### src/rtl/dataflow_chan_pkg.sv
`default_nettype none
// ============================================================================
// Module   : dataflow_chan_pkg
// Brief    : Shared types and helpers for dataflow channel FIFOs and detectors.
// Revision : 1.0
// ============================================================================
package dataflow_chan_pkg;

    localparam int STALL_W_DEFAULT = 16;

    // Blocking/occupancy view of one channel as sampled by the deadlock detector.
    typedef struct packed {
        logic full_n;
        logic empty_n;
        logic wr_blk_n;
        logic rd_blk_n;
    } chan_status_t;

    function automatic int clog2(input int value);
        int result;
        result = 0;
        for (int i = 0; i < 31; i++) begin
            if ((1 << i) < value) begin
                result = i + 1;
            end
        end
        return result;
    endfunction

endpackage
`default_nettype wire

### src/rtl/dataflow_chan_fifo_mem.sv
`default_nettype none
// ============================================================================
// Module   : dataflow_chan_fifo_mem
// Brief    : DEPTH x DATA_W register array, one write port, async read port.
// Revision : 1.0
// ============================================================================
module dataflow_chan_fifo_mem #(
    parameter int DATA_W = 32,
    parameter int DEPTH  = 4,
    parameter int ADDR_W = 2
) (
    input  logic              clock,
    input  logic              i_we,
    input  logic [ADDR_W-1:0] i_waddr,
    input  logic [DATA_W-1:0] i_wdata,
    input  logic [ADDR_W-1:0] i_raddr,
    output logic [DATA_W-1:0] o_rdata
);

    logic [DATA_W-1:0] r_mem [DEPTH];

    always_ff @(posedge clock) begin
        if (i_we) begin
            r_mem[i_waddr] <= i_wdata;
        end
    end

    assign o_rdata = r_mem[i_raddr];

endmodule
`default_nettype wire

### src/rtl/dataflow_chan_fifo.sv
`default_nettype none
// ============================================================================
// Module   : dataflow_chan_fifo
// Brief    : First-word fall-through channel FIFO with blocking flags and
//            saturating stall counters for deadlock monitoring.
// Revision : 1.0
// ============================================================================
module dataflow_chan_fifo
    import dataflow_chan_pkg::*;
#(
    parameter int DATA_W  = 32,
    parameter int DEPTH   = 4,
    parameter int STALL_W = STALL_W_DEFAULT
) (
    input  logic                  clock,
    input  logic                  reset,
    input  logic                  if_write,
    input  logic [DATA_W-1:0]     if_din,
    output logic                  if_full_n,
    input  logic                  if_read,
    output logic [DATA_W-1:0]     if_dout,
    output logic                  if_empty_n,
    output logic [clog2(DEPTH):0] occupancy,
    output logic                  wr_blk_n,
    output logic                  rd_blk_n,
    input  logic                  clr_stats,
    output logic [STALL_W-1:0]    wr_stall_cnt,
    output logic [STALL_W-1:0]    rd_stall_cnt
);

    localparam int PTR_W = clog2(DEPTH);
    localparam int OCC_W = PTR_W + 1;
    localparam logic [PTR_W-1:0] c_last_ptr = PTR_W'(DEPTH - 1);
    localparam logic [OCC_W-1:0] c_full_occ = OCC_W'(DEPTH);
    localparam logic [OCC_W-1:0] c_one_occ  = OCC_W'(1);

    logic [PTR_W-1:0]   r_wptr;
    logic [PTR_W-1:0]   r_rptr;
    logic [OCC_W-1:0]   r_occ;
    logic               r_full_n;
    logic               r_empty_n;
    logic               r_wr_blk_n;
    logic               r_rd_blk_n;
    logic [DATA_W-1:0]  r_dout;
    logic [STALL_W-1:0] r_wr_stall;
    logic [STALL_W-1:0] r_rd_stall;

    logic               w_wr_acc;
    logic               w_rd_acc;
    logic               w_wr_stall;
    logic               w_rd_stall;
    logic [PTR_W-1:0]   w_wptr_inc;
    logic [PTR_W-1:0]   w_rptr_inc;
    logic [OCC_W-1:0]   w_occ_next;
    logic [DATA_W-1:0]  w_mem_rdata;

    assign w_wr_acc   = if_write & r_full_n;
    assign w_rd_acc   = if_read & r_empty_n;
    assign w_wr_stall = if_write & ~r_full_n;
    assign w_rd_stall = if_read & ~r_empty_n;

    assign w_wptr_inc = (r_wptr == c_last_ptr) ? '0 : r_wptr + PTR_W'(1);
    assign w_rptr_inc = (r_rptr == c_last_ptr) ? '0 : r_rptr + PTR_W'(1);

    always_comb begin
        w_occ_next = r_occ;
        case ({w_wr_acc, w_rd_acc})
            2'b10:   w_occ_next = r_occ + c_one_occ;
            2'b01:   w_occ_next = r_occ - c_one_occ;
            default: w_occ_next = r_occ;
        endcase
    end

    dataflow_chan_fifo_mem #(
        .DATA_W (DATA_W),
        .DEPTH  (DEPTH),
        .ADDR_W (PTR_W)
    ) u_mem (
        .clock   (clock),
        .i_we    (w_wr_acc),
        .i_waddr (r_wptr),
        .i_wdata (if_din),
        .i_raddr (w_rptr_inc),
        .o_rdata (w_mem_rdata)
    );

    always_ff @(posedge clock or negedge reset) begin
        if (!reset) begin
            r_wptr     <= '0;
            r_rptr     <= '0;
            r_occ      <= '0;
            r_full_n   <= 1'b1;
            r_empty_n  <= 1'b0;
            r_wr_blk_n <= 1'b1;
            r_rd_blk_n <= 1'b1;
            r_dout     <= '0;
        end else begin
            if (w_wr_acc) begin
                r_wptr <= w_wptr_inc;
            end
            if (w_rd_acc) begin
                r_rptr <= w_rptr_inc;
            end
            r_occ      <= w_occ_next;
            r_full_n   <= (w_occ_next != c_full_occ);
            r_empty_n  <= (w_occ_next != '0);
            r_wr_blk_n <= ~w_wr_stall;
            r_rd_blk_n <= ~w_rd_stall;
            // Head register: a write into an empty FIFO, or a pop with one entry
            // left while writing, takes if_din because it is not in the array yet.
            if (w_wr_acc && !r_empty_n) begin
                r_dout <= if_din;
            end else if (w_rd_acc && (w_occ_next != '0)) begin
                r_dout <= (w_wr_acc && (r_occ == c_one_occ)) ? if_din : w_mem_rdata;
            end
        end
    end

    always_ff @(posedge clock or negedge reset) begin
        if (!reset) begin
            r_wr_stall <= '0;
            r_rd_stall <= '0;
        end else if (clr_stats) begin
            r_wr_stall <= '0;
            r_rd_stall <= '0;
        end else begin
            if (w_wr_stall && (r_wr_stall != '1)) begin
                r_wr_stall <= r_wr_stall + STALL_W'(1);
            end
            if (w_rd_stall && (r_rd_stall != '1)) begin
                r_rd_stall <= r_rd_stall + STALL_W'(1);
            end
        end
    end

    assign if_full_n    = r_full_n;
    assign if_empty_n   = r_empty_n;
    assign if_dout      = r_dout;
    assign occupancy    = r_occ;
    assign wr_blk_n     = r_wr_blk_n;
    assign rd_blk_n     = r_rd_blk_n;
    assign wr_stall_cnt = r_wr_stall;
    assign rd_stall_cnt = r_rd_stall;

endmodule
`default_nettype wire

### config.mk
export PLATFORM = ihp-sg13g2
export DESIGN_NAME = dataflow_chan_fifo
export DESIGN_NICKNAME = d
export VERILOG_FILES = /design/src/rtl/dataflow_chan_pkg.sv /design/src/rtl/dataflow_chan_fifo_mem.sv /design/src/rtl/dataflow_chan_fifo.sv
export SDC_FILE = /design/constraint.sdc
export NUM_CORES = 1
export LEC_CHECK = 0
export ABC_AREA = 1
export BUFFER_PORTS_ARGS = -buffer_cell sg13g2_buf_1
export CAP_MARGIN = 5
export CORE_MARGIN = 17
export CORE_UTILIZATION = 40
export DETAILED_ROUTE_END_ITERATION = 8
export PLACE_DENSITY_LB_ADDON = 0.05
export SETUP_SLACK_MARGIN = 0.5
export SLEW_MARGIN = 20
export SYNTH_ARGS = -nofsm -noshare
export SYNTH_HDL_FRONTEND = slang
export SYNTH_SLANG_ARGS = --single-unit
### constraint.sdc
create_clock -name clock -period 2.1 [get_ports clock]
set_clock_uncertainty 0.05 [all_clocks]
set_input_delay 0.315 -clock clock [delete_from_list [all_inputs] [get_ports clock]]
set_output_delay 0.315 -clock clock [all_outputs]
set_load 0.02 [all_outputs]
# [Word level (Yosys, flattened, before mapping)]
# Memories as Yosys holds them, arrays and structs flattened.
# Cells that the tools add are included.
[word_totals] register_bits=75 ram_bits=128 wordCells=55 memories=1
[memory_table] name="u_mem.r_mem" depth=4 word_bits=32 read_ports=1 rd_ports_with_merged_regs=0 write_ports=1 line="dataflow_chan_fifo_mem.sv:20" rtl="logic [DATA_W-1:0] r_mem [DEPTH];"
[op_classes] n_addsub=6 n_eq_ne=8 muxes=12 n_bitwise=8 n_reduce_logical=10
[op_table] operator="$mux W32" count=3
[op_table] operator="$mux W16" count=4
[op_table] operator="$add A16 B1 Y16 const B" count=2
[op_table] operator="$ne A16 B16 Y1 const B" count=2
[op_table] operator="$eq A2 B2 Y1 const B" count=3
[op_table] operator="$pmux W3 S2" count=1
[op_table] operator="$reduce_bool A2 Y1" count=3
[op_table] operator="$logic_and A1 B1 Y1" count=5
[op_table] operator="$add A2 B1 Y2 const B" count=2
[op_table] operator="$and A1 B1 Y1" count=4
[op_table] operator="$mux W2" count=2
[op_table] operator="$not A1 Y1" count=4
[op_table] operator="$add A3 B1 Y3 const B" count=1
[op_table] operator="$eq A3 B1 Y1 const B" count=1
[op_table] operator="$ne A3 B3 Y1 const B" count=1
[op_table] operator="$reduce_bool A3 Y1" count=1
[op_table] operator="$sub A3 B1 Y3 const B" count=1
[op_table] operator="$eq A2 B1 Y1 const B" count=1
[op_table] operator="$mux W1" count=2
[op_table] operator="$logic_not A1 Y1" count=1

# [Longest topological paths before layout]
# Gate-level depths: netlist of the first run.
[logic_depth] depth_word=7 mapped_depth=13

# [Hierarchy]
# Synthesis of the first run repeated with hierarchy kept, for this count alone.
[unflattened] cells_unflattened=1347 area_unflattened_um2=19942.1
[modules_own_cells] mod="dataflow_chan_fifo_mem" instances=1 cells_per_inst=870 area_each_um2=12922.2
[modules_own_cells] mod="dataflow_chan_fifo" instances=1 cells_per_inst=477 area_each_um2=7019.9

# [Worst setup path before layout of the first run]
# No wires, ideal clock.
[synth_path] kind="reg-to-reg" start="register r_rd_stall[0] (netlist: rd_stall_cnt[0])" end="register r_rd_stall[11] (netlist: rd_stall_cnt[11])" setup_time_ns=0.118 arrival_ns=1.576 setup_slack_ns=0.355 path_stages_with_launch=13 synth_period_minus_slack_ns=1.745 cell_sequence="dfrbpq_1 -> nand2_2 -> nor3_2 -> nand4_1 -> nor3_2 -> nand4_1 -> nor3_2 -> nand3_1 -> nand2_1 -> buf_2 -> buf_2 -> nand3_1 -> nand2_1"
[synth_between] elab_chain_len=3
[synth_lines] item="start, declared" line="dataflow_chan_fifo.sv:46" rtl="logic [STALL_W-1:0] r_rd_stall;"
[synth_lines] item="start signal, assigned" line="dataflow_chan_fifo.sv:131" rtl="r_rd_stall <= r_rd_stall + STALL_W'(1);"
[synth_lines] item="$add A16 B1 Y16 / $ne A16 B16 Y1 (equally long branches)" line="dataflow_chan_fifo.sv:131, dataflow_chan_fifo.sv:130"
[synth_lines] item="$mux W16 / $logic_and A1 B1 Y1 (equally long branches)" line="dataflow_chan_fifo.sv:130" rtl="if (w_rd_stall && (r_rd_stall != '1)) begin"
[synth_lines] item="$mux W16 / $reduce_bool A2 Y1 (equally long branches)"
# Several ways; a longest one is shown, not always the timed one. The select of a mux whose other input is x is not followed.
# A chain may end at the register's enable or synchronous reset.

# [Worst setup path after layout of the first run]
[layout_path] start="register r_wr_stall[1] (netlist: wr_stall_cnt[1])" end="register r_wr_stall[15] (netlist: wr_stall_cnt[15])"
[layout_between] elab_chain_len=3
[layout_lines] item="start, declared" line="dataflow_chan_fifo.sv:45" rtl="logic [STALL_W-1:0] r_wr_stall;"
[layout_lines] item="start signal, assigned" line="dataflow_chan_fifo.sv:128" rtl="r_wr_stall <= r_wr_stall + STALL_W'(1);"
[layout_lines] item="$add A16 B1 Y16 / $ne A16 B16 Y1 (equally long branches)" line="dataflow_chan_fifo.sv:128, dataflow_chan_fifo.sv:127"
[layout_lines] item="$mux W16 / $logic_and A1 B1 Y1 (equally long branches)" line="dataflow_chan_fifo.sv:127" rtl="if (w_wr_stall && (r_wr_stall != '1)) begin"
[layout_lines] item="$mux W16 / $reduce_bool A2 Y1 (equally long branches)"
# Several ways; a longest one is shown, not always the timed one. The select of a mux whose other input is x is not followed.

==> impl_metrics.csv, run 1 <==
group,metric,value,unit
status,outcome,"completed",
critical_path,reg2reg_slack,440,ps
yosys,synth_top_cell_area_share,57.3,%
timing,fin_hold_ws,211,ps
finish,layout.nets,1485,
routing,drt-vias-per-instance,5.42,
global_route,grt_pass1_vias,8129,
clock_tree,cts_buffer_depth,3,
clock_tree,cts_root_buf,"buf_8",
pwr,switching_power,3.78,mW
critical_path,worst_ep_arrival_time,1780,ps
floorplanning,start_util,40.9,%
finish,area_growth,24.5,%
critical_path,cp_num_buf_inv,5,
critical_path,worstPathCellList,"nand2_2, nor3_2, nand4_1, buf_2, nor3_2, nand4_1, buf_1, buf_1, buf_2, buf_8, nor4_2, a21oi_2, nor2_2",
routing,drc,0,
timing,period_needed,1660,ps
timing,fmax,0.604,GHz
routing,first_pass_iters,6,
critical_path,cpPeakStageDelay,200,ps
floorplanning,ios,108,
min_path,hold_class,"in -> reg",
global_route,grt_max_degree,9,
flow_run,maxCapViolCount,0,
finish,instances_no_fill,1449,
finish,final_core_util,50.9,%
global_route,grt_antenna_before_repair,0,
floorplanning,die_h,242,microns
pwr,total_power,14.9,mW
critical_path,cp.required,2230,ps
critical_path,rr_worst_depth,13,
floorplanning,taps,0,
placed_design,place_hpwl,25200,microns
critical_path,critPathTopFamily,"simple AND/OR/NAND/NOR gates",
pwr,internal_power,11.1,mW
yosys,netlist_area,17300,sq um
critical_path,timing.rr.end,"wr_stall_cnt[15]",
finish,drive_above_1_share,8.56,%
clock_tree,clkLatencyLatePin,300,ps
min_path,hold_depth,2,
yosys,synth.most_common_cell,"nand2_1",
pwr,combPwrFrac,25.2,%
pwr,ir_drop,9740,uV
routing,wl_per_cell,23.3,microns
floorplanning,die_x,242,microns
placed_design,portBuffers,107,
yosys,netlist_top_cells_area,"dfrbpq_1 (57%), o21ai_1 (12%), nand2_1 (10%), mux2_1 (3.5%), nor2_1 (3.0%)",
min_path,hold_start,"if_read",
yosys,ys_ff_latch,203,
yosys,syn-instance-count,1080,
timing,min_period_over_period,78.9,%
yosys,ys.flop_type,"dfrbpq_1",
routing,ant_nets,0,
yosys,netlist.top_cell.by_area,"dfrbpq_1",
critical_path,cpMaxStageDelayCell,"dfrbpq_2",
pwr,pwr_density_cell,690,nW/um^2
finish,fillers,2507,
clock_tree,cts_sinks,203,
critical_path,path_class,"reg -> reg",
timing,final_max_slew_viol_count,0,
pwr,p_leak,1410,nW
routing,drt-total-wl,33800,microns
clock_tree,cts_tree,"built",
pwr,swShare,25.4,%
critical_path,crit_fanout,4,
clock_tree,clk_pin_slew_worst_paths,30,ps
yosys,yosysSeqAreaShare,57.3,%
yosys,yosys_warnings,1,
timing,rsz0062_at_grt,"yes",
timing,max_slew_margin,89.1,%
floorplanning,rows,54,
pwr,p_clk_share,22.2,%
global_route,track_usage,7.49,%
timing,tns,0,ps
routing,vias,7848,
clock_tree,cts-buffers-inserted,31,
routing,first_iter_violations,386,
finish,antenna-diode-count,0,
min_path,min_to,"rd_blk_n",
timing,setup_violations,0,
critical_path,r2r_start,"wr_stall_cnt[1]",
placed_design,dp.cells,1373,
critical_path,critical_path.endpoint_type,"flop",
timing,tightestPinTransition,274,ps
floorplanning,dieArea,58700,sq um
timing,hold_viol,0,
timing,drv_fanout,0,
global_route,gr-total-overflow,0,
global_route,grt_pass1_wl,52400,microns
placed_design,gp_congestion,0.489,
critical_path,start_kind,"flop",
pwr,seqPwrFrac,52.6,%
clock_tree,h-tree-depth,2,
yosys,avgSynthCellArea,16.1,sq um
yosys,yosysUniqueCellTypes,20,
floorplanning,design.core.area,42400,sq um
yosys,synthTopCellsByCount,"nand2_1 (238), o21ai_1 (230), dfrbpq_1 (203)",
==> logic make-up after synthesis <==
family / synth area share (%)
AO/OA/AOI/OAI: 13.9
buffers and inverters: 5.36
flip-flops: 57.3
XOR/XNOR: 0.418
other: 0.0418
multiplexers: 3.45
AND/OR/NAND/NOR: 19.5
==> through the flow <==
stage          worst slack (ps)  instance area, sq um
2_1_floorplan               410                 18300
3_3_place_gp                273                 19500
3_5_place_dp                222                 19500
4_1_cts                     493                 21200
5_1_grt                     361                 21600
6_report                    444                 21600
==> routing by layer <==
| metal | track usage (%) | routed length (microns) | vias up |
|---|---|---|---|
| Metal1 | - | - | 4325 |
| Metal2 | 17.8 | 17800 | 3446 |
| Metal3 | 12.7 | 15300 | 77 |
| Metal5 | 0 | 0 | - |
| Metal4 | 0.0223 | 585 | 0 |
==> flip-flops by register name, summed over array words and instances (netlist names) <==
| name | count |
|---|---|
| u_mem.r_mem | 128 |
| if_dout | 32 |
| rd_stall_cnt | 16 |
| wr_stall_cnt | 16 |
| occupancy | 3 |
| r_rptr | 2 |
| r_wptr | 2 |
| if_empty_n | 1 |
| if_full_n | 1 |
| rd_blk_n | 1 |
| wr_blk_n | 1 |
==> power groups by stage <==
stage / logic, mW / registers, mW / clock network, mW
after floorplan: 2.44 / 7.93 / 0
after global placement: 3.64 / 7.88 / 0
after detailed placement: 3.67 / 7.89 / 0
after CTS: 3.72 / 7.85 / 3.37
after global routing: 4.29 / 7.96 / 3.50
final: 3.76 / 7.84 / 3.31
==> cells in the final DEF (no fill, tap or decap), types with 29 or more instances in the layout <==
master	synthesis	routed
buf_16	0	29
nand2_1	238	210
a21oi_1	36	35
nor2_1	71	68
buf_1	64	247
tiehi	1	128
nor2b_1	34	33
inv_1	78	73
nand3_1	34	34
dfrbpq_1	203	194
o21ai_1	230	230
nand2_2	5	33
mux2_1	33	33
==> cell type report <==
cell class	count	area [sq um]	share of cell area [%]
clock buffer	34	1430	6.63
inverter	78	434	2.01
multi-input combinational	731	6620	30.6
sequential	203	9960	46.1
tie	128	929	4.30
timing repair buffer	275	2230	10.3
==> worst max path at each step <==
stage | startpoint | end | slack [ps] | cells after the start
3_3_place_gp | if_write | if_dout[13] | 270 | 13
3_5_place_dp | if_write | if_dout[18] | 220 | 12
5_1_grt | wr_stall_cnt[1] | wr_stall_cnt[15] | 360 | 13
4_1_cts | wr_stall_cnt[1] | wr_stall_cnt[1] | 490 | 13
6_report | wr_stall_cnt[1] | wr_stall_cnt[15] | 440 | 13
2_1_floorplan | rd_stall_cnt[1] | rd_stall_cnt[10] | 410 | 12
==> repair_timing <==
item | CTS | global route
pin swaps | 11 | 23
hold buffers | 0 | 0
endpoints found under the hold margin | 0 | 0
setup buffers | 19 | 23
endpoints found under the setup margin | 62 | 64
gates resized for setup | 21 | 54
==> worst reg2reg max path, stage delays in order (launching register included) <==
cell,delay (ps)
dfrbpq_2,200
nand2_2,60
nor3_2,100
nand4_1,110
buf_2,120
nor3_2,80
nand4_1,160
buf_1,110
buf_1,60
buf_2,80
buf_8,70
nor4_2,190
a21oi_2,110
nor2_2,50
(Power assumes the default switching activity.)
==> inputs of run 2 (changes only) <==
- clock period: 2.1 -> 1.7 ns (I/O delays scaled with it)
==> impl_metrics.csv, run 2 (same netlist as run 1, synthesis figures left out) <==
group,metric,value,unit
critical_path,cp.required,1840,ps
pwr,p_leak,1320,nW
floorplanning,start_util,40.9,%
routing,drt-total-wl,35000,microns
floorplanning,ios,108,
timing,max_slew_margin,88.4,%
finish,layout.nets,1556,
timing,rsz0062_at_grt,"yes",
timing,min_period_over_period,97.5,%
floorplanning,taps,0,
routing,first_pass_iters,4,
placed_design,portBuffers,107,
finish,fillers,2311,
global_route,grt_antenna_before_repair,0,
clock_tree,cts-buffers-inserted,31,
finish,top_register,"u_mem.r_mem",
critical_path,critical_path.endpoint_type,"flop",
timing,setup_violations,0,
finish,final_cell_area,24100,sq um
critical_path,start_kind,"flop",
placed_design,post_dp_cell_area,19800,sq um
status,outcome,"completed",
critical_path,reg2reg_slack,40,ps
finish,final_cell_mix,"buf_1 (253), o21ai_1 (230), dfrbpq_1 (193)",
routing,wl_per_cell,23.0,microns
min_path,hold_depth,3,
pwr,ir_drop,21700,uV
floorplanning,dieArea,58700,sq um
routing,vias,8112,
global_route,gr-total-overflow,0,
critical_path,worst_ep_arrival_time,1790,ps
flow_run,maxCapViolCount,0,
timing,fmax,0.604,GHz
min_path,hold_class,"in -> reg",
timing,fin_hold_ws,158,ps
floorplanning,die_h,242,microns
global_route,grt_max_degree,9,
clock_tree,cts_root_buf,"buf_8",
placed_design,place_hpwl,25000,microns
finish,final_core_util,56.8,%
pwr,pwr_density_cell,826,nW/um^2
clock_tree,h-tree-depth,2,
clock_tree,cts_tree,"built",
finish,area_growth,39.0,%
global_route,grt_pass1_wl,53400,microns
clock_tree,clkLatencyLatePin,300,ps
finish,ff_latch_area,9960,sq um
floorplanning,die_x,242,microns
floorplanning,rows,54,
routing,first_iter_violations,404,
timing,tightestPinTransition,291,ps
critical_path,path_class,"reg -> reg",
timing,drv_fanout,0,
placed_design,gp_congestion,0.473,
clock_tree,clk_pin_slew_worst_paths,30,ps
timing,final_max_slew_viol_count,0,
timing,hold_viol,0,
routing,drc,0,
global_route,track_usage,7.63,%
finish,drive_above_1_share,16.2,%
clock_tree,cts_buffer_depth,3,
routing,ant_nets,0,
critical_path,crit_fanout,2,
routing,drt-vias-per-instance,5.34,
global_route,grt_pass1_vias,8286,
critical_path,rr_worst_depth,20,
clock_tree,cts_sinks,203,
timing,period_needed,1660,ps
floorplanning,design.core.area,42400,sq um
finish,largest_reg_flops,128,
finish,final_common_cell,"buf_1",
finish,antenna-diode-count,0,
finish,multi_input_area,6830,sq um
## run 2: cell count changes in the layout (fill, tap and decap cells not counted), sizes merged
| cell | delta |
|---|---|
| buf | +71 |
## run 2: worst paths after layout
path / from / endpoint
worst max-delay path: rd_stall_cnt[0] / rd_stall_cnt[3]
worst min-delay path: if_din[23] / u_mem.r_mem[0][23]
worst max register to register: rd_stall_cnt[0] / rd_stall_cnt[3]
worst min register to register: u_mem.r_mem[3][28] / u_mem.r_mem[3][28]
max in group asynchronous: reset / rd_blk_n
min in group asynchronous: reset / occupancy[1]
## run 2: area by class of cell
type	count	area share [%]
multi-input combinational	731	28.3
timing repair buffer	346	18.7
inverter	78	1.87
clock buffer	34	5.94
tie	128	3.85
sequential	203	41.3
## run 2: power by group
group          internal, mW  switching, mW  total [mW]
clock network          2.68           1.41        4.09
logic                  3.16           2.94        6.10
registers              9.09          0.639        9.73
total                  14.9           4.99        19.9
## run 2: critical path: stages, from the launching register on
cell      delay [ps]
dfrbpq_2         190
nand2_2           60
buf_1             70
buf_1             60
buf_2             70
buf_1             70
buf_1             70
buf_1             70
buf_1             70
buf_1             70
buf_1             60
buf_1             60
buf_1             60
buf_1             70
buf_1             60
buf_2             80
nor2_2            80
nor2_2            50
nor3_2           100
nand2_2           60
nand2_1           30
## run 2: what timing repair did
| item | in CTS | in global routing |
|---|---|---|
| pin swaps | 13 | 22 |
| endpoints found under the setup margin | 163 | 180 |
| gates resized for setup | 81 | 204 |
| hold buffers | 0 | 0 |
| setup buffers | 71 | 34 |
## run 2: layer usage
metal   track usage (%)  part of all wire, %  vias to the layer above  routed length, microns
Metal2             18.5                   55                     3531                   19300
Metal5                0                    0                        -                       0
Metal4                0                  1.2                        0                     415
Metal3             12.6                   44                       95                   15300
Metal1                -                    -                     4486                       -
## run 2: through the flow
step | cells | TNS, ps | power, mW | worst slack (ps)
2_1_floorplan | 1207 | 0 | 12.9 | 9.70
3_3_place_gp | 1381 | 0 | 14.4 | 55.6
6_report | 1520 | 0 | 19.9 | 43.1
4_1_cts | 1486 | 0 | 18.9 | 145
3_5_place_dp | 1381 | 0 | 14.4 | 16.9
5_1_grt | 1520 | -660 | 20.9 | -66.2
